<file path="src/rtl/axis_fir_pkg.sv">
// Shared definitions for the AXI-Stream FIR filter and its run-time coefficient loader.
// Both blocks size their coefficient half-set with n_half().
package axis_fir_pkg;

    typedef enum logic [1:0] {
        ST_RECEIVE,
        ST_FLUSH,
        ST_DRAIN,
        ST_WRITE
    } loader_fsm_t;

    // Symmetric filters store only half of the taps; the address MSB selects the mirror.
    function automatic int n_half(input int addr_width);
        return 1 << (addr_width - 1);
    endfunction

endpackage

</file>
<file path="src/rtl/fir_coeff_shadow_ram.sv">
// Simple dual-port shadow buffer for one coefficient half-set, registered read.
// The read register returns zero whenever no read is requested.
module fir_coeff_shadow_ram #(
    parameter int DATA_WIDTH = 32,
    parameter int ADDR_WIDTH = 5
) (
    input  logic                  clk_i,
    input  logic                  rst_i,
    input  logic                  wr_en_i,
    input  logic [ADDR_WIDTH-1:0] wr_addr_i,
    input  logic [DATA_WIDTH-1:0] wr_data_i,
    input  logic                  rd_en_i,
    input  logic [ADDR_WIDTH-1:0] rd_addr_i,
    output logic [DATA_WIDTH-1:0] rd_data_o
);

    localparam int DEPTH = 1 << ADDR_WIDTH;

    logic [DATA_WIDTH-1:0] mem_q [DEPTH];
    logic [DATA_WIDTH-1:0] rd_data_q;

    // NOTE: the storage array is deliberately not reset so it maps onto plain RAM;
    // only the small read register is reset.
    always_ff @(posedge clk_i) begin
        if (wr_en_i) begin
            mem_q[wr_addr_i] <= wr_data_i;
        end
    end

    always_ff @(posedge clk_i) begin
        if (rst_i) begin
            rd_data_q <= '0;
        end else if (rd_en_i) begin
            rd_data_q <= mem_q[rd_addr_i];
        end else begin
            rd_data_q <= '0;
        end
    end

    assign rd_data_o = rd_data_q;

endmodule

</file>
<file path="src/rtl/axis_fir_coeff_loader.sv">
// Receives a coefficient half-set over AXI-Stream, gates the filter's sample input until
// the in-flight calculation drains, then replays the set onto the filter coefficient port.
module axis_fir_coeff_loader
    import axis_fir_pkg::*;
#(
    parameter int N_BYTES          = 4,
    parameter int COEFF_ADDR_WIDTH = 6,
    localparam int DATA_WIDTH      = N_BYTES * 8
) (
    input  logic                        CLK,
    input  logic                        RESET,
    input  logic [DATA_WIDTH-1:0]       S_AXIS_COEFF_TDATA,
    input  logic                        S_AXIS_COEFF_TVALID,
    output logic                        S_AXIS_COEFF_TREADY,
    input  logic                        S_AXIS_COEFF_TLAST,
    input  logic [DATA_WIDTH-1:0]       S_AXIS_TDATA,
    input  logic                        S_AXIS_TVALID,
    output logic                        S_AXIS_TREADY,
    output logic [DATA_WIDTH-1:0]       M_AXIS_TDATA,
    output logic                        M_AXIS_TVALID,
    input  logic                        M_AXIS_TREADY,
    input  logic                        FILT_OUT_TVALID,
    input  logic                        FILT_OUT_TREADY,
    output logic [COEFF_ADDR_WIDTH-1:0] COEFF_ADDR,
    output logic [DATA_WIDTH-1:0]       COEFF_DATA,
    output logic                        COEFF_VALID,
    output logic                        LOAD_DONE,
    output logic                        LOAD_ERROR,
    output logic                        BUSY
);

    localparam int IDX_W  = COEFF_ADDR_WIDTH - 1;
    localparam int N_HALF = n_half(COEFF_ADDR_WIDTH);
    localparam logic [IDX_W-1:0] LAST_IDX = IDX_W'(N_HALF - 1);

    loader_fsm_t      state_q, state_d;
    logic [IDX_W-1:0] rx_cnt_q, rx_cnt_d;
    logic [IDX_W-1:0] wr_idx_q, wr_idx_d;
    logic [IDX_W-1:0] coeff_addr_q, coeff_addr_d;
    logic             coeff_valid_q, coeff_valid_d;
    logic             load_done_q, load_done_d;
    logic             load_error_q, load_error_d;
    logic             busy_q, busy_d;
    logic             gate_open_q, gate_open_d;
    logic             in_flight_q, in_flight_d;
    logic             coeff_hs, sample_hs, result_hs, shadow_we;

    // Sample path is a gated combinational pass-through.
    assign M_AXIS_TDATA  = S_AXIS_TDATA;
    assign M_AXIS_TVALID = S_AXIS_TVALID & gate_open_q;
    assign S_AXIS_TREADY = M_AXIS_TREADY & gate_open_q;

    assign S_AXIS_COEFF_TREADY = (state_q == ST_RECEIVE) || (state_q == ST_FLUSH);
    assign coeff_hs  = S_AXIS_COEFF_TVALID & S_AXIS_COEFF_TREADY;
    assign sample_hs = M_AXIS_TVALID & M_AXIS_TREADY;
    assign result_hs = FILT_OUT_TVALID & FILT_OUT_TREADY;

    // A new sample entering the filter outranks a result leaving it in the same cycle.
    assign in_flight_d = sample_hs ? 1'b1 : (result_hs ? 1'b0 : in_flight_q);

    // NOTE: every signal driven here gets a default first, so no path can infer a latch;
    // combinational logic uses blocking '=' while the state register below uses '<='.
    always_comb begin
        state_d       = state_q;
        rx_cnt_d      = rx_cnt_q;
        wr_idx_d      = wr_idx_q;
        coeff_valid_d = 1'b0;
        coeff_addr_d  = '0;
        load_done_d   = 1'b0;
        load_error_d  = 1'b0;
        shadow_we     = 1'b0;

        unique case (state_q)
            ST_RECEIVE: begin
                if (coeff_hs) begin
                    shadow_we = 1'b1;
                    if (rx_cnt_q == LAST_IDX) begin
                        rx_cnt_d = '0;
                        state_d  = S_AXIS_COEFF_TLAST ? ST_DRAIN : ST_FLUSH;
                    end else if (S_AXIS_COEFF_TLAST) begin
                        load_error_d = 1'b1;
                        rx_cnt_d     = '0;
                    end else begin
                        rx_cnt_d = rx_cnt_q + 1'b1;
                    end
                end
            end
            ST_FLUSH: begin
                if (coeff_hs && S_AXIS_COEFF_TLAST) begin
                    load_error_d = 1'b1;
                    rx_cnt_d     = '0;
                    state_d      = ST_RECEIVE;
                end
            end
            ST_DRAIN: begin
                if (!in_flight_q) begin
                    state_d       = ST_WRITE;
                    wr_idx_d      = '0;
                    coeff_valid_d = 1'b1;
                end
            end
            ST_WRITE: begin
                if (wr_idx_q == LAST_IDX) begin
                    state_d     = ST_RECEIVE;
                    load_done_d = 1'b1;
                end else begin
                    wr_idx_d      = wr_idx_q + 1'b1;
                    coeff_valid_d = 1'b1;
                    coeff_addr_d  = wr_idx_q + 1'b1;
                end
            end
            default: state_d = ST_RECEIVE;
        endcase
    end

    assign busy_d      = (state_d == ST_DRAIN) || (state_d == ST_WRITE);
    assign gate_open_d = (state_d == ST_RECEIVE) || (state_d == ST_FLUSH);

    always_ff @(posedge CLK) begin
        if (RESET) begin
            state_q       <= ST_RECEIVE;
            rx_cnt_q      <= '0;
            wr_idx_q      <= '0;
            coeff_addr_q  <= '0;
            coeff_valid_q <= 1'b0;
            load_done_q   <= 1'b0;
            load_error_q  <= 1'b0;
            busy_q        <= 1'b0;
            gate_open_q   <= 1'b1;
            in_flight_q   <= 1'b0;
        end else begin
            state_q       <= state_d;
            rx_cnt_q      <= rx_cnt_d;
            wr_idx_q      <= wr_idx_d;
            coeff_addr_q  <= coeff_addr_d;
            coeff_valid_q <= coeff_valid_d;
            load_done_q   <= load_done_d;
            load_error_q  <= load_error_d;
            busy_q        <= busy_d;
            gate_open_q   <= gate_open_d;
            in_flight_q   <= in_flight_d;
        end
    end

    // Read address runs one cycle ahead so the RAM output lines up with COEFF_VALID.
    fir_coeff_shadow_ram #(
        .DATA_WIDTH(DATA_WIDTH),
        .ADDR_WIDTH(IDX_W)
    ) u_shadow (
        .clk_i    (CLK),
        .rst_i    (RESET),
        .wr_en_i  (shadow_we),
        .wr_addr_i(rx_cnt_q),
        .wr_data_i(S_AXIS_COEFF_TDATA),
        .rd_en_i  (coeff_valid_d),
        .rd_addr_i(coeff_addr_d),
        .rd_data_o(COEFF_DATA)
    );

    assign COEFF_ADDR  = {1'b0, coeff_addr_q};
    assign COEFF_VALID = coeff_valid_q;
    assign LOAD_DONE   = load_done_q;
    assign LOAD_ERROR  = load_error_q;
    assign BUSY        = busy_q;

endmodule

</file>
<file path="config.mk">
export PLATFORM = asap7
export DESIGN_NAME = axis_fir_coeff_loader
export DESIGN_NICKNAME = d
export VERILOG_FILES = /design/src/rtl/axis_fir_pkg.sv /design/src/rtl/fir_coeff_shadow_ram.sv /design/src/rtl/axis_fir_coeff_loader.sv
export SDC_FILE = /design/constraint.sdc
export NUM_CORES = 1
export LEC_CHECK = 0
export BUFFER_PORTS_ARGS = -buffer_cell BUFx2_ASAP7_75t_R
export CAP_MARGIN = 25
export CORE_MARGIN = 1
export CORE_UTILIZATION = 60
export CORNER = BC
export DETAILED_ROUTE_END_ITERATION = 6
export GPL_ROUTABILITY_DRIVEN = 0
export MAX_ROUTING_LAYER = M5
export PLACE_DENSITY = 0.76
export SLEW_MARGIN = 20
export SYNTH_ARGS = -nofsm -noshare
export SYNTH_HDL_FRONTEND = slang
export SYNTH_SLANG_ARGS = --single-unit
</file>
<file path="constraint.sdc">
# times in ps, capacitances in fF
create_clock -name CLK -period 265 [get_ports CLK]
set_input_delay 26.5 -clock CLK [delete_from_list [all_inputs] [get_ports CLK]]
set_output_delay 26.5 -clock CLK [all_outputs]
set_load 2 [all_outputs]
</file>
==> results of run 1 <==
-- Yosys cell counts --
master                instances  area share [%]
AO21x1_ASAP7_75t_R         1160              15
DFFHQNx1_ASAP7_75t_R       1078              46
NOR2x1_ASAP7_75t_R         1039              13
BUFx2_ASAP7_75t_R           516             5.5
OAI22x1_ASAP7_75t_R         352             7.5
AND2x2_ASAP7_75t_R          102             1.3
OA22x2_ASAP7_75t_R           81             1.7
OR5x1_ASAP7_75t_R            62             1.1
AO211x2_ASAP7_75t_R          60             2.0
INVx1_ASAP7_75t_R            58            0.37
OA222x2_ASAP7_75t_R          41             1.0
OR3x1_ASAP7_75t_R            39            0.50
OA21x2_ASAP7_75t_R           38            0.57
OA211x2_ASAP7_75t_R          36            0.61
AOI21x1_ASAP7_75t_R          33            0.56
AO33x2_ASAP7_75t_R           31            0.66
AO31x2_ASAP7_75t_R           30             1.0
BUFx3_ASAP7_75t_R            25            0.32
BUFx6f_ASAP7_75t_R           11            0.23
NAND2x1_ASAP7_75t_R          11            0.14
OR2x2_ASAP7_75t_R            10            0.13
AND3x1_ASAP7_75t_R            9            0.11
AND4x1_ASAP7_75t_R            8            0.12
AOI22x1_ASAP7_75t_R           6            0.13
BUFx4f_ASAP7_75t_R            4           0.068
OR4x1_ASAP7_75t_R             4           0.060
AOI211x1_ASAP7_75t_R          3           0.077
NOR3x1_ASAP7_75t_R            2           0.047
AND5x1_ASAP7_75t_R            1           0.017
AO221x1_ASAP7_75t_R           1           0.021
AO222x2_ASAP7_75t_R           1           0.026
AO32x1_ASAP7_75t_R            1           0.017
BUFx4_ASAP7_75t_R             1           0.015
INVx2_ASAP7_75t_R             1          0.0085
OA31x2_ASAP7_75t_R            1           0.032
OA33x2_ASAP7_75t_R            1           0.021
OAI21x1_ASAP7_75t_R           1           0.017
TIELOx1_ASAP7_75t_R           1          0.0064
XOR2x2_ASAP7_75t_R            1           0.023
-- registers in the layout, indices dropped and copies added, names as in the netlist --
signal / count
rx_cnt_q: 5
state_q: 2
coeff_addr_q: 5
LOAD_ERROR: 1
wr_idx_q: 5
gate_open_q: 1
u_shadow.rd_data_o: 32
LOAD_DONE: 1
in_flight_q: 1
u_shadow.mem_q: 1024
COEFF_VALID: 1
-- layout by cell type, fill, tap and decap left out, types with 6 or more instances in the layout --
cell and instances:
OR5x1_ASAP7_75t_R 62, AO31x2_ASAP7_75t_R 30, BUFx6f_ASAP7_75t_R 126, AND3x1_ASAP7_75t_R 8, OA21x2_ASAP7_75t_R 38, BUFx16f_ASAP7_75t_R 52, AOI22x1_ASAP7_75t_R 6, AO21x1_ASAP7_75t_R 1160
INVx1_ASAP7_75t_R 58, OA222x2_ASAP7_75t_R 41, BUFx24_ASAP7_75t_R 7, OA22x2_ASAP7_75t_R 81, NOR2x1_ASAP7_75t_R 1033, AO211x2_ASAP7_75t_R 60, DFFHQNx1_ASAP7_75t_R 1077, NAND2x1_ASAP7_75t_R 9
AND2x2_ASAP7_75t_R 91, OA211x2_ASAP7_75t_R 36, NOR2x2_ASAP7_75t_R 6, BUFx4f_ASAP7_75t_R 12, BUFx8_ASAP7_75t_R 6, OAI22x1_ASAP7_75t_R 352, AND2x4_ASAP7_75t_R 11, BUFx2_ASAP7_75t_R 169
AO33x2_ASAP7_75t_R 31, OR2x2_ASAP7_75t_R 10, BUFx3_ASAP7_75t_R 183, OR3x1_ASAP7_75t_R 38, AOI21x1_ASAP7_75t_R 33, INVx3_ASAP7_75t_R 7, BUFx12_ASAP7_75t_R 6
-- routing by layer --
layer / routed length, um / vias up / global-route usage [%]
M7: 0 / - / -
M6: 0 / 0 / -
M5: 347 / 0 / 2.12
M4: 1980 / 267 / 4.04
M3: 8100 / 2880 / 31.4
M2: 6070 / 25300 / 35.2
M1: - / 16900 / -
-- final cells by class --
cell class                      count  area share [%]
Tap cell                          311            1.25
Clock buffer                       86            3.06
Timing Repair Buffer              480            6.76
Multi-Input combinational cell   3167            45.1
Tie cell                            1         0.00601
Clock inverter                     13           0.262
Sequential cell                  1078            43.2
Inverter                           59           0.361
-- power groups by stage --
stage                     logic (mW)  registers, mW  clock network [mW]
final                          0.915           6.76                4.60
after floorplan                0.818           6.96                   0
after detailed placement       0.876           6.98                   0
after global placement         0.868           6.98                   0
after global routing           0.948           6.76                4.76
after CTS                      0.907           6.77                4.59
-- worst register-to-register path, delay by kind of cell (launching register included) --
| kind | cells | stage delay [ps] |
|---|---|---|
| flops | 1 | 54 |
| simple gates | 2 | 58 |
| buf+inv | 4 | 73 |
| compound gates | 3 | 74 |
-- worst paths after layout --
path / end / depth (start not counted)
max: u_shadow.rd_data_o[15] / 9
min: u_shadow.mem_q[7][6] / 3
min reg2reg: u_shadow.mem_q[5][15] / 2
max reg2reg: u_shadow.rd_data_o[15] / 9
-- cell families (layout without fill, tap and decap cells) --
logic type | after synthesis | after routing | synth area share (%)
AOI/OAI and AO/OA | 1877 | 1877 | 30.9
xor gates and xnor gates | 1 | 1 | 0.0234
buffers and inverters | 616 | 638 | 6.50
DFF | 1078 | 1078 | 45.9
other | 1 | 1 | 0.00638
and+or+nand+nor | 1287 | 1289 | 16.7
-- repair_timing --
item | in CTS | in global routing
cloned | 0 | 4
pin swaps | 0 | 28
endpoints found under the hold margin | 995 | 0
resized for setup | 1 | 37
hold buffers | 73 | 0
endpoints found under the setup margin | 24 | 25
setup buffers | 2 | 15
-- metrics by stage --
step | power [mW] | setup TNS [ps]
2_1_floorplan | 7.78 | 0
3_3_place_gp | 7.85 | 0
3_5_place_dp | 7.86 | -4.58
4_1_cts | 12.3 | 0
5_1_grt | 12.5 | -0.0328
6_report | 12.3 | -0.0444
==> summary.md, run 1 <==
Across all hold checks on the routed design, the worst slack comes to 2.36 ps. The area growth from synthesis to layout is 6.19%. The buffer type at the clock tree root was BUFx8_ASAP7_75t_R.

The wire-length estimate of the detail-placed layout is 10800 um. The mapped netlist covers 685 um2. The worst reg2reg path startpoint was wr_idx_q[1].

The reg-to-reg setup timing slack is -0.04 ps, and the number of clock sinks is 1078. For this run, design rule violations remaining after detail routing come to 0. STA classifies the critical path endpoint as a register. Across the run, the number of max-cap violations was 0. For the worst setup path, the data required time is 341 ps. Of all nets on the critical path, the largest fanout is 18.

Critical path startpoint category: a register. In this run the deepest clock path goes through 3 buffers. The run finished, with violations left. Static timing analysis puts the maximum clock frequency at 3770 MHz. The worst min-delay path category was input port to register.

In this design, the critical path's most frequently occurring cell is BUFx6f_ASAP7_75t_R. Setup skew after layout: 12.2 ps. The headroom to the max-slew limit is 54.9%.

The total count of hold-check failures in the final report was 0. Setup repair after global routing could not meet its margin everywhere. After technology mapping, the gate count stands at 4860. The maximum resistive drop on vdd was 0.00826 V.

The core region area is 1130 um2, and the fill cell instance count of the final layout is 5394. After detailed placement, the total cell area comes to 694 um2. In this run, flip-flops and latches consume 55.1% of the power. The gate family responsible for the most delay along the worst path was buffers and inverters.

The analysis attributes to cell leakage a power of 496 nW. The first TritonRoute pass finished after 5 iterations. Tracing the worst setup path back leads to its startpoint at wr_idx_q[1]. The clock reaches the later pin of the worst-skew pair after 85 ps. The H-tree was split into 2 levels. For this run, the share of the core covered by cells in the final layout is 64.4%. Net switching is 22.9% of the power.

The antenna diode instance count was 0. Dividing the detail-routed via count by the number of cells gives 8.73. Clock slew seen by the registers of the worst setup and hold paths: 16 ps. After detailed routing, the average wire length per cell comes to 3.18 um. Sequential elements use 45.9% of the synthesized area. The share of post-route cells with drive strength above 1 was 21.1%. The checks that failed: setup timing. For the sequential cell area, the log shows 314 um2.

TritonCTS built the clock tree. The delay contributed by the slowest stage of the critical path is 54 ps. Traced cell by cell, the critical path runs through BUFx6f -> INVx4 -> OR2x6 -> BUFx6f -> BUFx4f -> OAI22x1 -> OR5x1 -> AO33x2 -> AO31x2. Global routing used 19.5% of the available tracks across all layers. The number of buffers created by CTS is 53.

For this configuration, the core starts out at a cell density of 60.7%. The tools report the number of cells in the finished layout apart from fillers as 5195. 149 I/O pins were placed. Input and output buffers added on the ports amount to 83.

The final standard cell area without fillers was 728 um2; the total setup violations reported at the end of the flow was 1. The critical setup path kind is register to register. In this run, placement finished with an instance count of 5002.

The startpoint identified for the worst hold timing path is S_AXIS_COEFF_TDATA[6]. The floorplan step defined a die boundary enclosing 1280 um2. The clock period minus worst slack is 265 ps, and the clock share of power is 37.5%.

At the worst endpoint, the arrival time is 342 ps. The critical path buffer and inverter count is 4. The die is 35.8 um wide. The run gives 45400 as the number of vias in the routed layout.

Final routed wirelength across all metal layers: 16500 um. Before CTS, the worst setup slack after placement is -1.64 ps. Power spread over the standard cell area amounts to 16900 nW/um2. The height of the die works out to 35.8 um. The logs give 2.81 mW for the switching power total and 23900 um for the global-route wire length before repair. For this run, the post-layout net count is 4912. The run gives 4932 as the number of nets produced by synthesis.

In the finished design, the share of the clock period the worst path needs comes to 100%. Synthesis instantiated 39 different standard cells from the library. Counting flops and latches in the post-synthesis netlist gives 1078. For the violation count after the first detailed-route iteration, the log shows 1229. The run gives 0 as the leftover overflow at the end of global routing. On the critical path, the stage with the largest delay is an instance of DFFHQNx2_ASAP7_75t_R.

The transition time at the pin with the least slew margin is 144 ps, and the maximum number of pins on one net before global-route repair is 46. The average instance in the mapped netlist occupies 0.141 um2. The row count is 124, and the minimum setup slack in the final design is -0.0444 ps.

The tools report the design internal power as 9.46 mW. The run gives 328 um2 as the area occupied by multi-input gates. For the final antenna-violating net count, the log shows 0. The number of warnings issued by yosys was 1; the number of pins exceeding their max-slew limit in the final report was 0.

The run gives 39500 as the via count of the first global-routing pass. The portion of total power attributed to combinational logic came out at 7.5%.
Power figures use the tool's default switching activity.
==> run 2, diff against run 1 <==
Settings changed: ABC_AREA from default to 1, PLACE_DENSITY 0.76 to 0.78.
==> run 2 against run 1 <==
  * The flow still finishes with violations (setup timing)
  * Area after synthesis grew 16%
  * Routed wire length grew 12%
  * Combinational power grew 10%
  * Register-to-register slack lost 4 ps
  * Final cell count grew 35%
  * Design area grew 17%
  * Via count grew 20%
  * Sequential power shrank 2%
  * Non-clock buffer count grew 106
  * Critical path depth grew 1
  * Critical path type unchanged
  * Highest routed layer unchanged
==> summary.md, run 2 <==
The flow ran to the end, but the final reports show violations. The final reports fail on setup timing. The upper clock frequency limit is 3710 MHz. The average footprint of a synthesized cell works out to 0.122 um2. The maximum number of pins on one net before global-route repair was 70. The capture point of the critical path is u_shadow.rd_data_o[23]. Global routing consumed, on the M2 layer, 35.7% of the routing resources. For the data required time of the worst path, the log shows 335 ps. Total DRC errors in the routed layout: 0. The run gives 23 as the post-synthesis cell type count. The async set or reset register ratio after synthesis was 0%. The final layout contains routed wiring with a total length of 18500 um. Along the worst path, the maximum fanout reaches 46. Average via count per standard cell: 7.76. The tools report the number of buffers created by CTS as 55.

The number of maximum-capacitance constraint violations was 0; the data arrival time at the worst-slack endpoint was 339 ps. In the global route stage, M3 resource usage came out at 31.0%. In this run the clock root is driven by a BUFx8_ASAP7_75t_R. Yosys instantiated no cell more often than NOR2x1_ASAP7_75t_R. The total setup violations reported at the end of the flow was 3; the row count was 134. Global routing used 19.2% of the available tracks across all layers.

The run gives 0 as the leftover overflow at the end of global routing. VDD sags by at most 0.00903 V. The final period utilization came out at 102%. For the total count of hold-check failures in the final report, the log shows 0.

Cells fill 64.7% of the core in the end. The top cell type by area accounts for 39.4% of the synthesized area. The detailed-placement wirelength estimate was 12400 um. The number of warnings issued by yosys was 1. The critical setup path kind was register to register. Sequential cells were found to cover 39.4% of the synthesized design area. The endpoint identified for the worst register-to-register timing path is u_shadow.rd_data_o[23]. The count of nets left with antenna violations once routing finished came out at 0. The sort of element at the end of the critical path was a register.

The final routed wire length divided by cell count was 2.64 um; the static leakage was 590 nW. Count of state elements after synthesis: 1078. The worst min-delay path category was input port to register. After clock tree synthesis, the clock-pin slew on the worst setup and hold paths is 15 ps. Before antenna repair, the detailed router went through 6 iterations.

The reg-to-reg setup timing slack came out at -4 ps. The post-layout net count was 6693. The floorplan die area was 1480 um2. Ranked by total cell area, the synthesized netlist is headed by DFFHQNx1_ASAP7_75t_R (39%), NOR2x1_ASAP7_75t_R (12%), AO21x1_ASAP7_75t_R (8.6%).

The number of clock sinks is 1078. The I/O pin count was 149. The tools report the post-synthesis instance total as 6550. The number of vias in the routed layout is 54300. The path depth of the worst reg2reg path was 10. STA classifies the critical path startpoint as a register. At the later pin of the worst-skew pair, clock insertion delay measures 85 ps. The run gives 62.5% as the headroom to the max-slew limit. Among all flip-flop cells after synthesis, the most frequent one is DFFHQNx1_ASAP7_75t_R.

TritonCTS built the clock tree. Global routing used 3.19% of the available M4 tracks. The tools report the beginning of the critical path as state_q[1]. The logs give -7.32 ps for the final sum of negative setup slack and 27500 um for the global-route wire length before repair. For the via count of the first global-routing pass, the log shows 48100. The repair_antennas step left the layout with diodes totalling 0. The synthesized design spends more area on one cell type than any other, namely DFFHQNx1_ASAP7_75t_R. Number of buffer cells added on primary ports: 83. At the pin with the least slew margin, the transition time is 120 ps.

Counting instances in the post-synthesis netlist gives the leading cell types as NOR2x1_ASAP7_75t_R (1107), DFFHQNx1_ASAP7_75t_R (1078), INVx1_ASAP7_75t_R (836). Leaving out fill and tap cells, the most frequent cell in the layout is NOR2x1_ASAP7_75t_R. The number of flip-flops in the largest register came out at 1024. M2 is the most crowded layer. For the violation count after the first detailed-route iteration, the log shows 1166. Summing every instance area after synthesis gives 798 um2.

The height of the die was 38.5 um. Subtracting the final worst setup slack from the clock period gives 269 ps. From synthesis to final layout, the design area changed by 6.86%. After floorplanning, the core was sized to cover 1320 um2. For this design the ratio of total power to cell area is 14500 nW/um2. For the final database, setup skew stands at 11.1 ps.

The overall die width was 38.5 um; the number of buffers between clock root and the deepest sink was 3. Worst reg2reg path startpoint: state_q[1]. Ranked by flip-flop count, first place goes to u_shadow.mem_q. When the netlist entered floorplanning its net count stood at 6622.

The number of pins exceeding their max-slew limit in the final report is 0. The share of post-route cells with drive strength above 1 works out to 15.7%. The tools report the minimum setup slack in the final design as -4.30 ps. For the CTS H-tree depth, the log shows 2. The top cell types in the final layout, fill and taps aside, are NOR2x1_ASAP7_75t_R (1103), DFFHQNx1_ASAP7_75t_R (1075), INVx1_ASAP7_75t_R (833).

The initial utilization of the core area, before any placement, comes to 60.6%.
run 2: layout make-up:
class                           count  area, um2
Fill cell                        6740        465
Multi-Input combinational cell   4061        406
Sequential cell                  1078        314
Timing Repair Buffer              586       60.5
Inverter                          838       36.8
Clock buffer                       90       23.4
Tap cell                          336       9.80
Clock inverter                      9      0.933
Tie cell                            1     0.0437
run 2: how the worst min path moves through the flow:
stage | endpoint | depth (start not counted) | start
floorplan | u_shadow.mem_q[5][2] | 1 | S_AXIS_COEFF_TDATA[2]
global placement | u_shadow.mem_q[30][27] | 2 | u_shadow.mem_q[30][27]
detailed placement | u_shadow.mem_q[5][7] | 2 | u_shadow.mem_q[5][7]
CTS | u_shadow.mem_q[30][17] | 5 | S_AXIS_COEFF_TDATA[17]
global route | u_shadow.mem_q[26][28] | 5 | S_AXIS_COEFF_TDATA[28]
finish | coeff_addr_q[0] | 5 | RESET
run 2: per-stage QoR:
step / worst slack (ps) / hold slack (ps) / cell area (um2) / power, mW / std cells
6_report: -4.30 / 8.08 / 852 / 12.4 / 6999
4_1_cts: 0.680 / 0.180 / 851 / 12.3 / 6992
2_1_floorplan: 4.63 / 32.1 / 798 / 7.71 / 6550
3_3_place_gp: 4.35 / 43.8 / 816 / 7.79 / 6741
5_1_grt: -5.27 / 2.60 / 852 / 12.5 / 6999
3_5_place_dp: 2.14 / 44.1 / 816 / 7.81 / 6741
run 2: cells by family (layout without fill, tap and decap cells):
kind of cell | after synthesis | count (layout) | synth area share [%]
buffers and inverters | 1410 | 1523 | 9.92
flip-flops | 1078 | 1078 | 39.4
AO/OA/AOI/OAI | 2014 | 2014 | 27.4
XOR/XNOR | 2 | 2 | 0.0402
AND/OR/NAND/NOR | 2045 | 2045 | 23.3
other | 1 | 1 | 0.00548
run 2: critical path, stage by stage (launching register included):
cell	delay, ps
DFFHQNx2_ASAP7_75t_R	51
NOR2x2_ASAP7_75t_R	14
NAND2x2_ASAP7_75t_R	20
BUFx12f_ASAP7_75t_R	21
BUFx24_ASAP7_75t_R	29
AND2x2_ASAP7_75t_R	31
OAI21x1_ASAP7_75t_R	10
NOR2x1_ASAP7_75t_R	10
OAI21x1_ASAP7_75t_R	11
NOR2x1_ASAP7_75t_R	12
NOR2x1_ASAP7_75t_R	9
run 2: timing repair:
item / CTS / global route
endpoints found under the hold margin: 376 / 0
hold buffers: 152 / 0
setup endpoints to repair: 1 / 36
gates resized for setup: 1 / 9
setup buffers: 0 / 7
pin swaps: 1 / 2
run 2: per-layer routing:
layer  routed length, um  share of wire, %
M3                  9100                49
M4                  2430                13
M5                   329               1.8
M6                     0                 0
M7                     0                 0
M2                  6610                36
run 2: power breakdown:
part           internal (mW)  switching (mW)  leakage, nW
Sequential              6.54           0.103          166
Clock                   2.49            2.21         23.6
Combinational          0.422           0.585          400
Total                   9.45            2.90          590
==> run 3, diff against run 2 <==
Settings changed: ABC_AREA 1 to default, HOLD_SLACK_MARGIN from default to 12.0.
==> run 3 against run 2 <==
  * The flow still finishes with violations (setup timing)
  * Design area down 15%
  * Sequential share of layout area grew 6.3 points
  * Sequential cell count is the same
  * Non-clock buffer count shrank 50
  * Routed wire length shrank 14%
  * Core utilization down 0.33 points
  * Maximum frequency increased by 1.1%
  * Combinational power fell by 8%
  * Critical path type unchanged
==> summary.md, run 3 (synthesis results as in run 1) <==
The final route contains 45200 vias. Overall power: 12.2 mW. Leaving out fill and tap cells, the most frequent cell in the layout is AO21x1_ASAP7_75t_R. In the layout the commonest cells are AO21x1_ASAP7_75t_R (1160), DFFHQNx1_ASAP7_75t_R (1077), NOR2x1_ASAP7_75t_R (1033). The first routing iteration left 1114 violations. Among the stages of the critical path, the cell type that occurs most often is BUFx3_ASAP7_75t_R. The static leakage is 493 nW, and the maximum resistive drop on vdd is 0.00751 V. In the routed layout, each cell is associated on average with a via count of 8.62. The overall die width was 35.8 um. The number of cells in the finished layout apart from fillers is 5243, and the row count is 124. Sort of element at the end of the critical path: a register. The final routed wire length divided by cell count was 3.03 um.

Before CTS, the worst setup slack after placement is 3.48 ps. Routed wire length on M3: 7750 um. The gate family responsible for the most delay along the worst path was compound AO/OA/AOI/OAI gates.

The pre-antenna-repair detailed-routing pass consisted of 4 iterations. The critical path buffer and inverter count is 2. Global-route wire length before repair: 23400 um. For this configuration, the core starts out at a cell density of 60.7%. The worst hold path belongs to the class input port to register. The upper clock frequency limit is 3760 MHz, and the minimum setup slack in the final design is -1.27 ps. In this run the number of H-tree levels came out at 2.

The share of post-route cells with drive strength above 1 was 21.9%. Traced cell by cell, the critical path runs through BUFx3 -> BUFx3 -> AND2x2 -> AO21x1 -> OA22x2 -> OA211x2 -> AOI21x1 -> AO31x2. The register with the most flip-flops in the layout has 1024 of them. The worst setup path is launched from a register. The number of placed instances, taps included, is 5004. After detailed routing, the number of remaining DRC violations is 0.

For the final database, setup skew stands at 11.6 ps. The detail route stage leaves a number of antenna-violating nets equal to 0. Measured along the y axis, the die boundary spans 35.8 um. For this design, the slowest cell found on the critical path is DFFHQNx2_ASAP7_75t_R. The total length of routed M4 wires is 2010 um, and the floorplan die area is 1280 um2.

Synthesis-to-finish area growth: 6.16%. The core region area is 1130 um2, and the number of maximum-capacitance constraint violations is 0. TritonCTS built the clock tree. The clock slew seen by the registers of the worst setup and hold paths was 16 ps. In the global route stage, overall resource usage came out at 18.9%. The final reports fail on setup timing. The run gives 0 as the antenna diode instance count. For this run, the slowest stage of the critical path takes 53 ps.

Data on the critical path is required at its endpoint by 333 ps. During I/O placement, the number of pins put on the boundary was 149. Counting the buffers created by CTS gives 52. The post-layout net count came out at 4965.

The run finished, with violations left. The critical-path maximum fanout is 41. After legalization and detailed placement, the total HPWL measured 10600 um. Power spread over the standard cell area amounts to 16700 nW/um2. Buffer type at the clock tree root: BUFx8_ASAP7_75t_R. The number of pins exceeding their max-slew limit in the final report is 0.

After detailed routing, the wire length on M2 is 5720 um. The total count of hold-check failures in the final report was 0; the number of buffer cells added on primary ports was 83. The tree built by TritonCTS fans out to 1078 sinks.

The run gives 5 as the total setup violations reported at the end of the flow. The data arrival time at the worst-slack endpoint was 334 ps; the via count of the first global-routing pass was 39800. The final layout contains routed wiring with a total length of 15900 um. u_shadow.mem_q holds more flip-flops than any other register. The tools report the number of buffers between clock root and the deepest sink as 3. The final period utilization is 100%. Critical setup path kind: register to register. The worst pin sits at a relative slew slack of 59.2%.

The clock reaches the later pin of the worst-skew pair after 86 ps. The worst path needs 266 ps of the cycle, external delays included. The total overflow left after global routing is 0.

Entering global routing, the biggest net connects 50 pins. For the pin with the worst max-slew slack, the measured transition is 131 ps.
[run 3: what timing repair did]
item,in CTS,in global routing
endpoints found under the setup margin,2,14
pin swaps,0,0
setup buffers,3,1
cloned,0,0
gates resized for setup,0,3
endpoints found under the hold margin,1047,0
hold buffers,142,0
[run 3: final timing paths]
| kind | from | to | slack (ps) | depth (start not counted) |
|---|---|---|---|---|
| max | wr_idx_q[1] | u_shadow.rd_data_o[20] | -1 | 8 |
| min | S_AXIS_COEFF_TDATA[3] | u_shadow.mem_q[31][3] | 15 | 4 |
| min reg2reg | wr_idx_q[4] | LOAD_DONE | 49 | 2 |
| max reg2reg | wr_idx_q[1] | u_shadow.rd_data_o[20] | -1 | 8 |
[run 3: report_power, final]
part           switching, mW  internal (mW)  leakage, nW
logic                  0.390          0.535          331
registers              0.209           6.55          139
clock network           2.13           2.35         22.1
[run 3: worst min-delay path, stage by stage]
cell and delay, ps:
BUFx2_ASAP7_75t_R 11, BUFx2_ASAP7_75t_R 12, BUFx2_ASAP7_75t_R 32, AO21x1_ASAP7_75t_R 27
[run 3: stage by stage]
stage	instance area [um2]	hold WS [ps]	util (%)	setup TNS, ps
after global placement	694	48.2	61.4	0
after detailed placement	694	48.1	61.4	0
after floorplan	685	30.1	-	0
final	728	14.9	64.4	-2.78
after CTS	727	12.0	64.4	0
after global routing	728	14.4	64.4	-0.0276
[run 3: per-layer routing]
| layer | up-vias | GRT usage (%) | part of all wire, % |
|---|---|---|---|
| M6 | 0 | - | 0 |
| M2 | 24900 | 33.9 | 36 |
| M1 | 17000 | - | - |
| M5 | 0 | 2.70 | 2.5 |
| M4 | 314 | 4.17 | 13 |
| M7 | - | - | 0 |
| M3 | 2949 | 30.0 | 49 |
[run 3: layout make-up]
| type | instances | area, um2 |
|---|---|---|
| clock buffers | 87 | 22.1 |
| clock inverters | 6 | 0.744 |
| fillers | 5300 | 402 |
| inverters | 59 | 2.60 |
| multi-input cells | 3165 | 327 |
| flip-flops and latches | 1078 | 314 |
| well taps | 311 | 9.07 |
| tie cells | 1 | 0.0437 |
| repair buffers | 536 | 51.3 |
